## src/rtl/shake_squeezer_if.sv

```systemverilog
// Handshake and data bundle between the squeezer, the Keccak permutation core and the downstream sampler.
interface shake_squeezer_if;
    localparam int unsigned LANE_W  = 64;
    localparam int unsigned STATE_W = 1600;
    localparam int unsigned CNT_W   = 16;

    logic               start;
    logic [CNT_W-1:0]   out_words;
    logic               perm_done;
    logic [STATE_W-1:0] perm_state;
    logic               perm_go;
    logic [LANE_W-1:0]  out_data;
    logic               out_valid;
    logic               out_ready;
    logic               out_last;
    logic               busy;
    logic               done;

    modport master (
        output start, out_words, perm_done, perm_state, out_ready,
        input  perm_go, out_data, out_valid, out_last, busy, done
    );

    modport slave (
        input  start, out_words, perm_done, perm_state, out_ready,
        output perm_go, out_data, out_valid, out_last, busy, done
    );
endinterface

```

## src/rtl/shake_squeezer.sv

```systemverilog
// SHAKE output stage: buffers the rate lanes of each permutation and streams them as 64-bit words,
// requesting further permutations until the requested length has been emitted.
module shake_squeezer #(
    parameter int unsigned RATE_WORDS = 21
) (
    input logic             clk,
    input logic             rst,
    shake_squeezer_if.slave sq
);
    localparam int unsigned LANE_W = 64;
    localparam int unsigned IDX_W  = 5;
    localparam int unsigned CNT_W  = 16;
    localparam logic [IDX_W-1:0] LAST_IDX = IDX_W'(RATE_WORDS - 1);

    typedef enum logic [1:0] {IDLE, WAIT_PERM, STREAM} state_t;

    state_t             state, state_next;
    logic [CNT_W-1:0]   remaining, remaining_next;
    logic [IDX_W-1:0]   lane_idx, lane_next;
    logic [LANE_W-1:0]  buffer [RATE_WORDS];
    logic               load;

    logic [LANE_W-1:0]  out_data_q, out_data_next;
    logic               out_valid_q, out_valid_next;
    logic               out_last_q, out_last_next;
    logic               perm_go_q, perm_go_next;
    logic               busy_q, busy_next;
    logic               done_q, done_next;

    // Lanes beyond the rate are never read; fold them so every input bit has a consumer.
    logic               unused_state;
    assign unused_state = ^sq.perm_state;

    // State and registered outputs.
    always_ff @(posedge clk) begin
        if (rst) begin
            state       <= IDLE;
            remaining   <= '0;
            lane_idx    <= '0;
            out_data_q  <= '0;
            out_valid_q <= 1'b0;
            out_last_q  <= 1'b0;
            perm_go_q   <= 1'b0;
            busy_q      <= 1'b0;
            done_q      <= 1'b0;
        end else begin
            state       <= state_next;
            remaining   <= remaining_next;
            lane_idx    <= lane_next;
            out_data_q  <= out_data_next;
            out_valid_q <= out_valid_next;
            out_last_q  <= out_last_next;
            perm_go_q   <= perm_go_next;
            busy_q      <= busy_next;
            done_q      <= done_next;
        end
    end

    // Local copy of the rate lanes so the core may permute again while we stream.
    always_ff @(posedge clk) begin
        if (load) begin
            for (int unsigned i = 0; i < RATE_WORDS; i++) begin
                buffer[i] <= sq.perm_state[i*LANE_W +: LANE_W];
            end
        end
    end

    // Next-state and next-output logic.
    always_comb begin
        state_next     = state;
        remaining_next = remaining;
        lane_next      = lane_idx;
        load           = 1'b0;
        out_data_next  = out_data_q;
        perm_go_next   = 1'b0;
        done_next      = 1'b0;

        unique case (state)
            IDLE: begin
                if (sq.start) begin
                    if (sq.out_words == '0) begin
                        done_next = 1'b1;
                    end else begin
                        remaining_next = sq.out_words;
                        state_next     = WAIT_PERM;
                    end
                end
            end
            WAIT_PERM: begin
                if (sq.perm_done) begin
                    load          = 1'b1;
                    lane_next     = '0;
                    out_data_next = sq.perm_state[LANE_W-1:0];
                    state_next    = STREAM;
                end
            end
            STREAM: begin
                if (sq.out_ready) begin
                    if (remaining == CNT_W'(1)) begin
                        remaining_next = '0;
                        done_next      = 1'b1;
                        state_next     = IDLE;
                    end else if (lane_idx == LAST_IDX) begin
                        remaining_next = remaining - CNT_W'(1);
                        perm_go_next   = 1'b1;
                        state_next     = WAIT_PERM;
                    end else begin
                        remaining_next = remaining - CNT_W'(1);
                        lane_next      = lane_idx + IDX_W'(1);
                        out_data_next  = buffer[IDX_W'(lane_idx + IDX_W'(1))];
                    end
                end
            end
            default: state_next = IDLE;
        endcase

        out_valid_next = (state_next == STREAM);
        out_last_next  = (state_next == STREAM) && (remaining_next == CNT_W'(1));
        busy_next      = (state_next != IDLE);
    end

    assign sq.out_data  = out_data_q;
    assign sq.out_valid = out_valid_q;
    assign sq.out_last  = out_last_q;
    assign sq.perm_go   = perm_go_q;
    assign sq.busy      = busy_q;
    assign sq.done      = done_q;
endmodule

```

## src/flat_wrapper.sv

```systemverilog
// flat-port wrapper written by rule: the top's interface ports become plain ports
module shake_squeezer_flat 
#(
    parameter int unsigned RATE_WORDS = 21
)
  (clk, rst, sq_start, sq_out_words, sq_perm_done, sq_perm_state, sq_out_ready, sq_perm_go, sq_out_data, sq_out_valid, sq_out_last, sq_busy, sq_done);
  shake_squeezer_if sq_i ();
  input logic clk;
  input logic rst;
  input wire logic [$bits(sq_i.start)-1:0] sq_start;
  input wire logic [$bits(sq_i.out_words)-1:0] sq_out_words;
  input wire logic [$bits(sq_i.perm_done)-1:0] sq_perm_done;
  input wire logic [$bits(sq_i.perm_state)-1:0] sq_perm_state;
  input wire logic [$bits(sq_i.out_ready)-1:0] sq_out_ready;
  output wire logic [$bits(sq_i.perm_go)-1:0] sq_perm_go;
  output wire logic [$bits(sq_i.out_data)-1:0] sq_out_data;
  output wire logic [$bits(sq_i.out_valid)-1:0] sq_out_valid;
  output wire logic [$bits(sq_i.out_last)-1:0] sq_out_last;
  output wire logic [$bits(sq_i.busy)-1:0] sq_busy;
  output wire logic [$bits(sq_i.done)-1:0] sq_done;
  assign sq_i.start = sq_start;
  assign sq_i.out_words = sq_out_words;
  assign sq_i.perm_done = sq_perm_done;
  assign sq_i.perm_state = sq_perm_state;
  assign sq_i.out_ready = sq_out_ready;
  assign sq_perm_go = sq_i.perm_go;
  assign sq_out_data = sq_i.out_data;
  assign sq_out_valid = sq_i.out_valid;
  assign sq_out_last = sq_i.out_last;
  assign sq_busy = sq_i.busy;
  assign sq_done = sq_i.done;
  shake_squeezer #(.RATE_WORDS(RATE_WORDS)) u_core (.clk(clk), .rst(rst), .sq(sq_i));
endmodule
```

## config.mk

```make
export PLATFORM = ihp-sg13g2
export DESIGN_NAME = shake_squeezer_flat
export DESIGN_NICKNAME = d
export VERILOG_FILES = /design/src/rtl/shake_squeezer_if.sv /design/src/rtl/shake_squeezer.sv /design/src/flat_wrapper.sv
export SDC_FILE = /design/constraint.sdc
export NUM_CORES = 1
export LEC_CHECK = 0
export ABC_AREA = 1
export BUFFER_PORTS_ARGS = -buffer_cell sg13g2_buf_2
export CORE_AREA = 20 20 561 564
export DETAILED_ROUTE_END_ITERATION = 10
export DIE_AREA = 0 0 581 584
export PLACE_DENSITY = 0.69
export SYNTH_ARGS = -nofsm -noshare
export SYNTH_HDL_FRONTEND = slang
export SYNTH_SLANG_ARGS = --single-unit
```

## constraint.sdc

```tcl
create_clock -name clk -period 1.7 [get_ports clk]
set_clock_uncertainty 0.1 [all_clocks]
set_input_delay 0.425 -clock clk [delete_from_list [all_inputs] [get_ports clk]]
set_output_delay 0.425 -clock clk [all_outputs]
set_load 0.01 [all_outputs]
```

==> results of run 1 <==
worst max path at each step:
stage | end | depth (start not counted)
2_1_floorplan | u_core.sq.out_last$_SDFF_PP0_ | 13
3_3_place_gp | u_core.sq.out_data[18]$_SDFFE_PP0P_ | 14
3_5_place_dp | u_core.sq.out_data[39]$_SDFFE_PP0P_ | 14
4_1_cts | u_core.sq.out_data[41]$_SDFFE_PP0P_ | 15
5_1_grt | u_core.sq.out_data[41]$_SDFFE_PP0P_ | 16
6_report | u_core.sq.out_data[35]$_SDFFE_PP0P_ | 16
worst max-delay path: cells and delay by family, from the launching register on:
| kind | cells | cell delay, ns |
|---|---|---|
| simple gates | 7 | 0.71 |
| compound gates | 2 | 0.15 |
| buf+inv | 7 | 0.66 |
| flops | 1 | 0.22 |
final cells by class:
type	count	area [µm²]
fillers	12700	102000
flip-flops and latches	1435	70300
inverters	282	1620
clock buffers	242	11000
tie cells	1435	10400
diodes	27	147
repair buffers	3860	51600
multi-input cells	3822	45100
cells by family (layout without fill, tap and decap cells):
logic type	Yosys count	count (layout)	share of synthesized area, %
buffers and inverters	746	4384	6.09
AO/OA/AOI/OAI	999	999	8.31
XOR/XNOR	4	4	0.0476
flip-flops	1435	1435	57.6
AND/OR/NAND/NOR	1723	1723	11.6
multiplexers	1096	1096	16.3
other	1	1462	0.00595
placed cells by master (no fill, tap or decap), types with 6 or more instances in the layout:
cell type / Yosys / final
nor2b_1: 33 / 33
o21ai_1: 126 / 126
a22oi_1: 410 / 410
nand4_1: 148 / 148
nand2_2: 72 / 228
nand3_1: 248 / 248
nand2_1: 771 / 615
dfrbpq_1: 1435 / 1432
buf_4: 67 / 143
buf_8: 69 / 284
nor2_2: 75 / 127
buf_2: 263 / 1640
nor2_1: 356 / 304
nand2b_1: 6 / 6
buf_16: 10 / 329
inv_1: 269 / 267
tiehi: 1 / 1435
buf_1: 55 / 430
inv_2: 9 / 7
a21oi_1: 400 / 383
dlygate4sd3_1: 0 / 1276
a21oi_2: 63 / 80
mux2_1: 1096 / 1096
antennanp: 0 / 27
routing by layer:
metal | up-vias | part of all wire [%] | track usage [%]
Metal1 | 30800 | - | -
Metal2 | 32900 | 46 | 40.9
Metal3 | 4779 | 42 | 28.0
Metal4 | 424 | 10 | 3.46
Metal5 | - | 1.6 | 0.620
through the flow:
| step | cells | power (mW) | TNS [ns] | instance area (µm²) | utilization [%] |
|---|---|---|---|---|---|
| 3_5_place_dp | 9469 | 74.3 | -23.59 | 154000 | 52.6 |
| 6_report | 11100 | 110 | -11.47 | 190000 | 65.1 |
| 5_1_grt | 11100 | 113 | -19.24 | 190000 | 65.1 |
| 2_1_floorplan | 7438 | 67.8 | 0 | 132000 | - |
| 3_3_place_gp | 9466 | 73.8 | -20.69 | 154000 | 52.6 |
| 4_1_cts | 11000 | 108 | -11.37 | 189000 | 64.6 |
flip-flops by register name, summed over array words and instances (netlist names), 2 cells and up:
register	cells
u_core.sq.out_data	64
u_core.remaining	16
u_core.state	2
u_core.buffer	1344
u_core.lane_idx	5
power by group:
| group | internal (mW) | switching, mW |
|---|---|---|
| logic | 9.15 | 7.59 |
| registers | 57.2 | 4.06 |
| clock network | 20.7 | 11.4 |
what timing repair did:
action,CTS,global route
hold endpoints to repair,1272,6
endpoints found under the setup margin,70,117
setup buffers,93,47
pin swaps,197,129
hold buffers,1270,6
resized for setup,391,138
==> flow_summary.json, run 1 <==
{
  "outcome": "complete, but fails checks",
  "failing_checks": "max-fanout violations, negative setup slack",
  "power.leakage_nw": 8410,
  "type_of_the_tightest_min_delay_check": "primary input to register",
  "numPortBuffers": 1433,
  "synth.lib_cells_used.distinct": 30,
  "wl_metal4_um": 52000,
  "drt_iter0_drc": 7141,
  "cells_along_the_critical_path": "nand2_2 > buf_8 > inv_8 > buf_16 > buf_16 > buf_16 > buf_2 > a22oi_1 > nand3_1 > nand3_1 > buf_8 > nand2_1 > nand2_1 > nand2_2 > nand2_2 > a21oi_2",
  "cts_made_buffers": 229,
  "worst_vdd_ir_mv": 14.4,
  "wire_per_inst_um": 45.2,
  "floorplan.initialDensity_pct": 41.8,
  "hold-worst-slack_ns": 0.104,
  "worst_r2r_startpoint": "u_core.lane_idx[1]$_SDFFE_PP0P_",
  "setup_repair_after_global_routing_missed_its_margin": "true",
  "fin_nets": 12700,
  "ioPinCount": 1690,
  "clk_latency_ns": 0.45,
  "drv_slew": 0,
  "timing.final.crit_share_pct": 116,
  "firstDrtPassIters": 6,
  "tightest_slew_ns": 0.437,
  "synthToLayoutAreaGrowth_pct": 55.9,
  "netlist_instances": 6004,
  "first_global_vias": 67300,
  "worst_setup_slack_post_dpl_ns": -0.461,
  "die_height_um": 584,
  "synth_seq_area_share_pct": 57.6,
  "hold_end": "u_core.buffer[8][28]$_DFFE_PP_",
  "initial_antenna_violation_count": 80,
  "worstPathArrival_ns": 2.19,
  "max_cap_violations": 0,
  "cellPowerDensity_nw_per_um2": 579,
  "gp_congestion": 0.675,
  "fmax_mhz": 507,
  "die-area_um2": 339000,
  "grt.total_usage_pct": 17.9,
  "clk_transition_reported_paths_ns": 0.03,
  "grt_first_pass_wirelength_um": 655000,
  "clock-sinks": 1435,
  "worstPathMaxFanout": 7,
  "placeable_core_region_um2": 292000,
  "num_tapcells": 0,
  "relSlewSlack_pct": 82.6,
  "number_of_warning_messages_in_the_yosys_log": 12,
  "detailroute.via_count": 68800,
  "fp-row-count": 143,
  "hold_path.startpoint": "sq_perm_state[540]",
  "yosys-top-cells-area": "dfrbpq_1, mux2_1, nand2_1",
  "grt_max_degree": 17,
  "cp_slowest_stage_delay_ns": 0.30,
  "metal3_wirelength_from_detailed_routing_um": 211000,
  "clockRootBuffer": "buf_16",
  "post_detailed_route_count_of_antenna_violating_nets": 0,
  "gr-total-overflow": 0,
  "dominantRegCellSynth": "dfrbpq_1",
  "netlist_top_cells_count": "dfrbpq_1, mux2_1, nand2_1, a22oi_1, a21oi_1",
  "drcViolationCount": 0,
  "chipWidth_um": 581,
  "avgViaCountPerCell": 6.20,
  "drt-total-wl_um": 502000,
  "crit_path_end_kind": "register",
  "post-synth-top-area-fraction_pct": 57.6,
  "setup_slack_ns": -0.274,
  "number_of_max_fanout_violations_in_the_final_report": 2,
  "fin_hold_viols": 0,
  "synth_top_area_cell": "dfrbpq_1",
  "synth_most_common_cell": "dfrbpq_1",
  "critical_path_slowest_stage_cell": "nand3_1",
  "syn-cell-area_um2": 122000,
  "criticalPathCategory": "register to register",
  "slack_of_the_worst_reg_to_reg_path_ns": -0.27,
  "tritoncts": "done",
  "rr_endpoint": "u_core.sq.out_data[35]$_SDFFE_PP0P_",
  "htreeDepth": 5,
  "min_delay_path_depth": 2,
  "r2r.worst_path.cells": 16,
  "cp.required_ns": 1.92,
  "number_of_setup_violations_in_the_final_report": 66,
  "drive_above_1_share_pct": 25.8,
  "synthesis_stage_register_bit_count": 1435,
  "critical_path_launch_point_type": "register",
  "buffers_from_clock_root_to_sink_at_most": 4,
  "routedLengthmetal2_um": 231000,
  "hpwl_um": 366000,
  "period_minus_slack_ns": 1.97,
  "syn_avg_cell_area_um2": 20.3,
  "critical_path_source": "u_core.lane_idx[1]$_SDFFE_PP0P_"
}
No activity file was read; power rests on OpenSTA's default activity.
==> run 2: changes to the inputs <==
- REMOVE_ABC_BUFFERS: unset -> 1
==> flow_summary.json, run 2 (same netlist as run 1, synthesis figures left out) <==
{
  "setup_repair_after_global_routing_missed_its_margin": "true",
  "outcome": "complete, but fails checks",
  "buffers_from_clock_root_to_sink_at_most": 4,
  "power.total_mw": 109,
  "clk_transition_reported_paths_ns": 0.03,
  "cells_along_the_critical_path": "buf_2 > nor2_2 > buf_8 > buf_2 > buf_8 > buf_2 > nand2_1 > nand3_1 > nand3_1 > nand2_1 > nand2_1 > nand2_2 > nand2_2 > a21oi_2",
  "grt.total_usage_pct": 16.4,
  "cellPowerDensity_nw_per_um2": 581,
  "worst_vdd_ir_mv": 29.1,
  "placeable_core_region_um2": 292000,
  "tritoncts": "done",
  "type_of_the_tightest_min_delay_check": "primary input to register",
  "drv_slew": 0,
  "clock-sinks": 1435,
  "gp_congestion": 0.665,
  "die-area_um2": 339000,
  "largest_register_ff_count": 1344,
  "gr-total-overflow": 0,
  "drt_iter0_drc": 7061,
  "power.leakage_nw": 8560,
  "crit_path_end_kind": "register",
  "failing_checks": "max-fanout violations, negative setup slack",
  "numPortBuffers": 1433,
  "synthToLayoutAreaGrowth_pct": 54.3,
  "final_common_cell": "buf_2",
  "initial_antenna_violation_count": 18,
  "detailroute.via_count": 69200,
  "htreeDepth": 5,
  "fin_nets": 12600,
  "avgViaCountPerCell": 6.28,
  "fmax_mhz": 560,
  "relSlewSlack_pct": 87.0,
  "drt-total-wl_um": 474000,
  "clk_latency_ns": 0.45,
  "ioPinCount": 1690,
  "max_cap_violations": 0,
  "final_core_utilization_pct": 64.4,
  "fp-row-count": 143,
  "cp.required_ns": 1.91,
  "num_tapcells": 0,
  "hpwl_um": 319000,
  "worst_setup_slack_post_dpl_ns": -0.576,
  "critical_path_launch_point_type": "register",
  "first_global_vias": 67200,
  "post_detailed_route_count_of_antenna_violating_nets": 0,
  "maxUsedRoutingLayer": "Metal5",
  "number_of_max_fanout_violations_in_the_final_report": 1,
  "regMostFlops": "u_core.buffer",
  "firstDrtPassIters": 5,
  "worstPathArrival_ns": 2.00,
  "grt_max_degree": 17,
  "die_height_um": 584,
  "critical_path_slowest_stage_cell": "dfrbpq_2",
  "min_delay_path_depth": 3,
  "worstPathMaxFanout": 8,
  "drive_above_1_share_pct": 24.1,
  "wire_per_inst_um": 43.0,
  "period_minus_slack_ns": 1.78,
  "wl_metal4_um": 50700,
  "floorplan.initialDensity_pct": 41.8,
  "tightest_slew_ns": 0.327,
  "routedLengthmetal2_um": 219000,
  "criticalPathCategory": "register to register",
  "number_of_setup_violations_in_the_final_report": 31,
  "metal3_wirelength_from_detailed_routing_um": 200000,
  "most-common-layout-cells": "buf_2, tiehi, dfrbpq_1, dlygate4sd3_1, mux2_1",
  "timing.setup.tns_ns": -1.23,
  "fin_hold_viols": 0,
  "clockRootBuffer": "buf_16",
  "num-fill-cells": 12400,
  "chipWidth_um": 581,
  "timing.final.crit_share_pct": 105,
  "cp_slowest_stage_delay_ns": 0.21,
  "r2r.worst_path.cells": 14,
  "setup_slack_ns": -0.0844,
  "cts_made_buffers": 229,
  "grt_first_pass_wirelength_um": 618000,
  "drcViolationCount": 0
}
==> run 2: cell count changes in the layout (fill, tap and decap cells not counted), sizes merged <==
cell / before / now
buf: 2826 / 2708
dlygate4sd3: 1276 / 1334
antennanp: 27 / 8
==> run 2: power breakdown <==
part           switching [mW]  total, mW  internal, mW
Combinational            7.16       16.2          9.04
Sequential               4.03       61.3          57.3
Clock                    11.2       31.9          20.7
Total                    22.3        109          87.0
==> run 2: worst paths after layout <==
check | from | to | slack, ns
max | u_core.lane_idx[1]$_SDFFE_PP0P_ | u_core.sq.out_data[36]$_SDFFE_PP0P_ | -0.08
min | sq_perm_state[521] | u_core.buffer[8][9]$_DFFE_PP_ | 0.13
max reg2reg | u_core.lane_idx[1]$_SDFFE_PP0P_ | u_core.sq.out_data[36]$_SDFFE_PP0P_ | -0.08
min reg2reg | u_core.buffer[1][57]$_DFFE_PP_ | u_core.buffer[1][57]$_DFFE_PP_ | 0.19
==> run 2: layer usage <==
metal	GRT usage [%]	up-vias
Metal1	-	30600
Metal2	38.0	33300
Metal3	26.1	5034
Metal4	2.55	233
Metal5	0.347	-
==> run 2: layout make-up <==
type	instances	area, µm²	area share (%)
diodes	8	43.5	0.0231
clock buffers	242	11000	5.83
inverters	282	1630	0.865
multi-input cells	3822	44900	23.8
flip-flops and latches	1435	70300	37.4
tie cells	1435	10400	5.53
repair buffers	3800	50000	26.5
==> run 2: critical path: cells and delay by family, from the launching register on <==
kind,cells,cell delay (ns)
AOI/OAI and AO/OA,1,0.06
buffers and inverters,5,0.54
DFF,1,0.21
and+or+nand+nor,8,0.74
==> run 2: what timing repair did <==
item                                    CTS  global route
setup endpoints to repair               406            99
gates cloned                              0             0
pin swaps                                85           157
resized for setup                       177           286
endpoints found under the hold margin  1282            52
setup buffers                            38            49
hold buffers                           1282            52
==> run 2: per-stage QoR <==
stage               cells  cell area, µm²  hold WS [ns]
floorplan            6974          127000         0.166
global placement     9362          151000         0.175
detailed placement   9369          151000         0.179
CTS                 10900          185000      0.000237
global route        11000          188000       -0.0140
finish              11000          188000         0.132
==> run 3: changes to the inputs <==
==> constraint.sdc (replaced) <==
create_clock -name clk -period 1.7 [get_ports clk]
set_clock_uncertainty 0.1 [all_clocks]
set_input_delay 0.085 -clock clk [delete_from_list [all_inputs] [get_ports clk]]
set_output_delay 0.085 -clock clk [all_outputs]
set_load 0.01 [all_outputs]
==> flow_summary.json, run 3 (same netlist as run 1, synthesis figures left out) <==
{
  "fp-row-count": 143,
  "die_height_um": 584,
  "slack_of_the_worst_reg_to_reg_path_ns": -0.19,
  "critical_path_launch_point_type": "register",
  "outcome": "complete, but fails checks",
  "gr-total-overflow": 0,
  "worst_vdd_ir_mv": 53.3,
  "cells_along_the_critical_path": "buf_8 > nor2_2 > buf_8 > buf_1 > buf_8 > buf_8 > buf_2 > a22oi_1 > nand3_1 > nand3_1 > nand2_1 > nand2_1 > nand2_1 > nand2_2 > a21oi_2",
  "cellPowerDensity_nw_per_um2": 554,
  "numPortBuffers": 1433,
  "tightest_slew_ns": 0.354,
  "setup_slack_ns": -0.190,
  "num-fill-cells": 10100,
  "crit_path_end_kind": "register",
  "hold_path.startpoint": "sq_perm_state[1014]",
  "synthToLayoutAreaGrowth_pct": 70.4,
  "first_global_vias": 72800,
  "critical_path_source": "u_core.lane_idx[0]$_SDFFE_PP0P_",
  "instances_no_fill": 12200,
  "relSlewSlack_pct": 85.9,
  "clockRootBuffer": "buf_16",
  "fin_hold_viols": 0,
  "drv_slew": 0,
  "post_detailed_route_count_of_antenna_violating_nets": 0,
  "buffers_from_clock_root_to_sink_at_most": 4,
  "worstPathArrival_ns": 2.11,
  "most-common-layout-cells": "dlygate4sd3_1, buf_2, tiehi, dfrbpq_1, mux2_1",
  "area.sequential_um2": 70300,
  "gp_congestion": 0.668,
  "rr_endpoint": "u_core.sq.out_data[34]$_SDFFE_PP0P_",
  "fin_nets": 13800,
  "type_of_the_tightest_min_delay_check": "primary input to register",
  "cp_slowest_stage_delay_ns": 0.19,
  "placeable_core_region_um2": 292000,
  "floorplan.initialDensity_pct": 41.8,
  "cts_made_buffers": 229,
  "fmax_mhz": 529,
  "clock-sinks": 1435,
  "max_cap_violations": 0,
  "largest_register_ff_count": 1344,
  "clk_latency_ns": 0.47,
  "htreeDepth": 5,
  "num_tapcells": 0,
  "drt-total-wl_um": 618000,
  "critical_path_slowest_stage_cell": "dfrbpq_2",
  "chipWidth_um": 581,
  "power.total_mw": 115,
  "ioPinCount": 1690,
  "power.leakage_nw": 7980,
  "setup_repair_after_global_routing_missed_its_margin": "true",
  "worst_r2r_startpoint": "u_core.lane_idx[0]$_SDFFE_PP0P_",
  "period_minus_slack_ns": 1.89,
  "die-area_um2": 339000,
  "number_of_max_fanout_violations_in_the_final_report": 1,
  "place_inst": 9334,
  "number_of_setup_violations_in_the_final_report": 52,
  "timing.final.crit_share_pct": 111,
  "grt.total_usage_pct": 18.7,
  "worstPathMaxFanout": 8,
  "r2r.worst_path.cells": 15,
  "grt_max_degree": 17,
  "regMostFlops": "u_core.buffer",
  "grt_first_pass_wirelength_um": 699000,
  "failing_checks": "max-fanout violations, negative setup slack",
  "wire_per_inst_um": 50.6,
  "firstDrtPassIters": 5,
  "criticalPathCategory": "register to register",
  "drt_iter0_drc": 12700,
  "path_common_cell": "buf_8",
  "hold_end": "u_core.buffer[15][54]$_DFFE_PP_",
  "drcViolationCount": 0,
  "multiInputGateArea_um2": 44900,
  "avgViaCountPerCell": 6.97,
  "drive_above_1_share_pct": 22.3,
  "min_delay_path_depth": 3,
  "hpwl_um": 319000,
  "final_common_cell": "dlygate4sd3_1",
  "tritoncts": "done",
  "timing.setup.tns_ns": -3.57,
  "clk_transition_reported_paths_ns": 0.03,
  "cp.required_ns": 1.92,
  "initial_antenna_violation_count": 17,
  "detailroute.via_count": 85100
}
==> run 3: power breakdown <==
group	internal [mW]	total, mW	switching [mW]
clock	20.7	33.2	12.5
combinational	10.6	19.7	9.16
sequential	57.2	62.3	5.06
total	88.5	115	26.7
==> run 3: layer usage <==
metal	up-vias	share of wire, %	wire [µm]	GRT usage, %
Metal5	-	1.3	7930	0.466
Metal1	33000	-	-	-
Metal2	40700	42	258000	44.4
Metal3	10600	37	228000	27.4
Metal4	775	20	124000	4.45
==> run 3: worst max path at each step <==
stage	end	cells past startpoint
6_report	u_core.sq.out_data[34]$_SDFFE_PP0P_	15
5_1_grt	u_core.sq.out_data[34]$_SDFFE_PP0P_	15
4_1_cts	u_core.sq.out_data[41]$_SDFFE_PP0P_	14
2_1_floorplan	u_core.sq.out_data[0]$_SDFFE_PP0P_	8
3_3_place_gp	u_core.sq.out_data[9]$_SDFFE_PP0P_	12
3_5_place_dp	u_core.lane_idx[0]$_SDFFE_PP0P_	12
==> run 3: worst max-delay path, delay by kind of cell, from the launching register on <==
kind,cells,cell delay (ns)
and+or+nand+nor,7,0.70
buffers and inverters,6,0.57
AOI/OAI and AO/OA,2,0.17
DFF,1,0.19
==> run 3: what timing repair did <==
item / 4_1_cts / 5_1_grt
setup buffers: 64 / 44
hold endpoints to repair: 1431 / 445
resized for setup: 217 / 271
hold buffers: 1927 / 596
pin swaps: 62 / 169
endpoints found under the setup margin: 455 / 144
==> run 3: layout make-up <==
type | instances | share of cell area (%)
timing repair buffer | 4974 | 33.5
clock buffer | 242 | 5.27
sequential | 1435 | 33.8
inverter | 282 | 0.784
multi-input combinational | 3822 | 21.6
clock inverter | 1 | 0.00349
antenna | 12 | 0.0314
tie | 1435 | 5.01
==> run 3: through the flow <==
stage | setup slack, ns | hold WS [ns] | utilization, % | area (µm²)
global placement | -0.487 | 0.164 | 51.7 | 151000
global route | -0.277 | -0.0327 | 71.1 | 208000
CTS | -0.0803 | -0.369 | 67.0 | 196000
finish | -0.190 | 0.120 | 71.1 | 208000
detailed placement | -0.542 | 0.167 | 51.8 | 151000
floorplan | -42.93 | 0.0349 | - | 127000
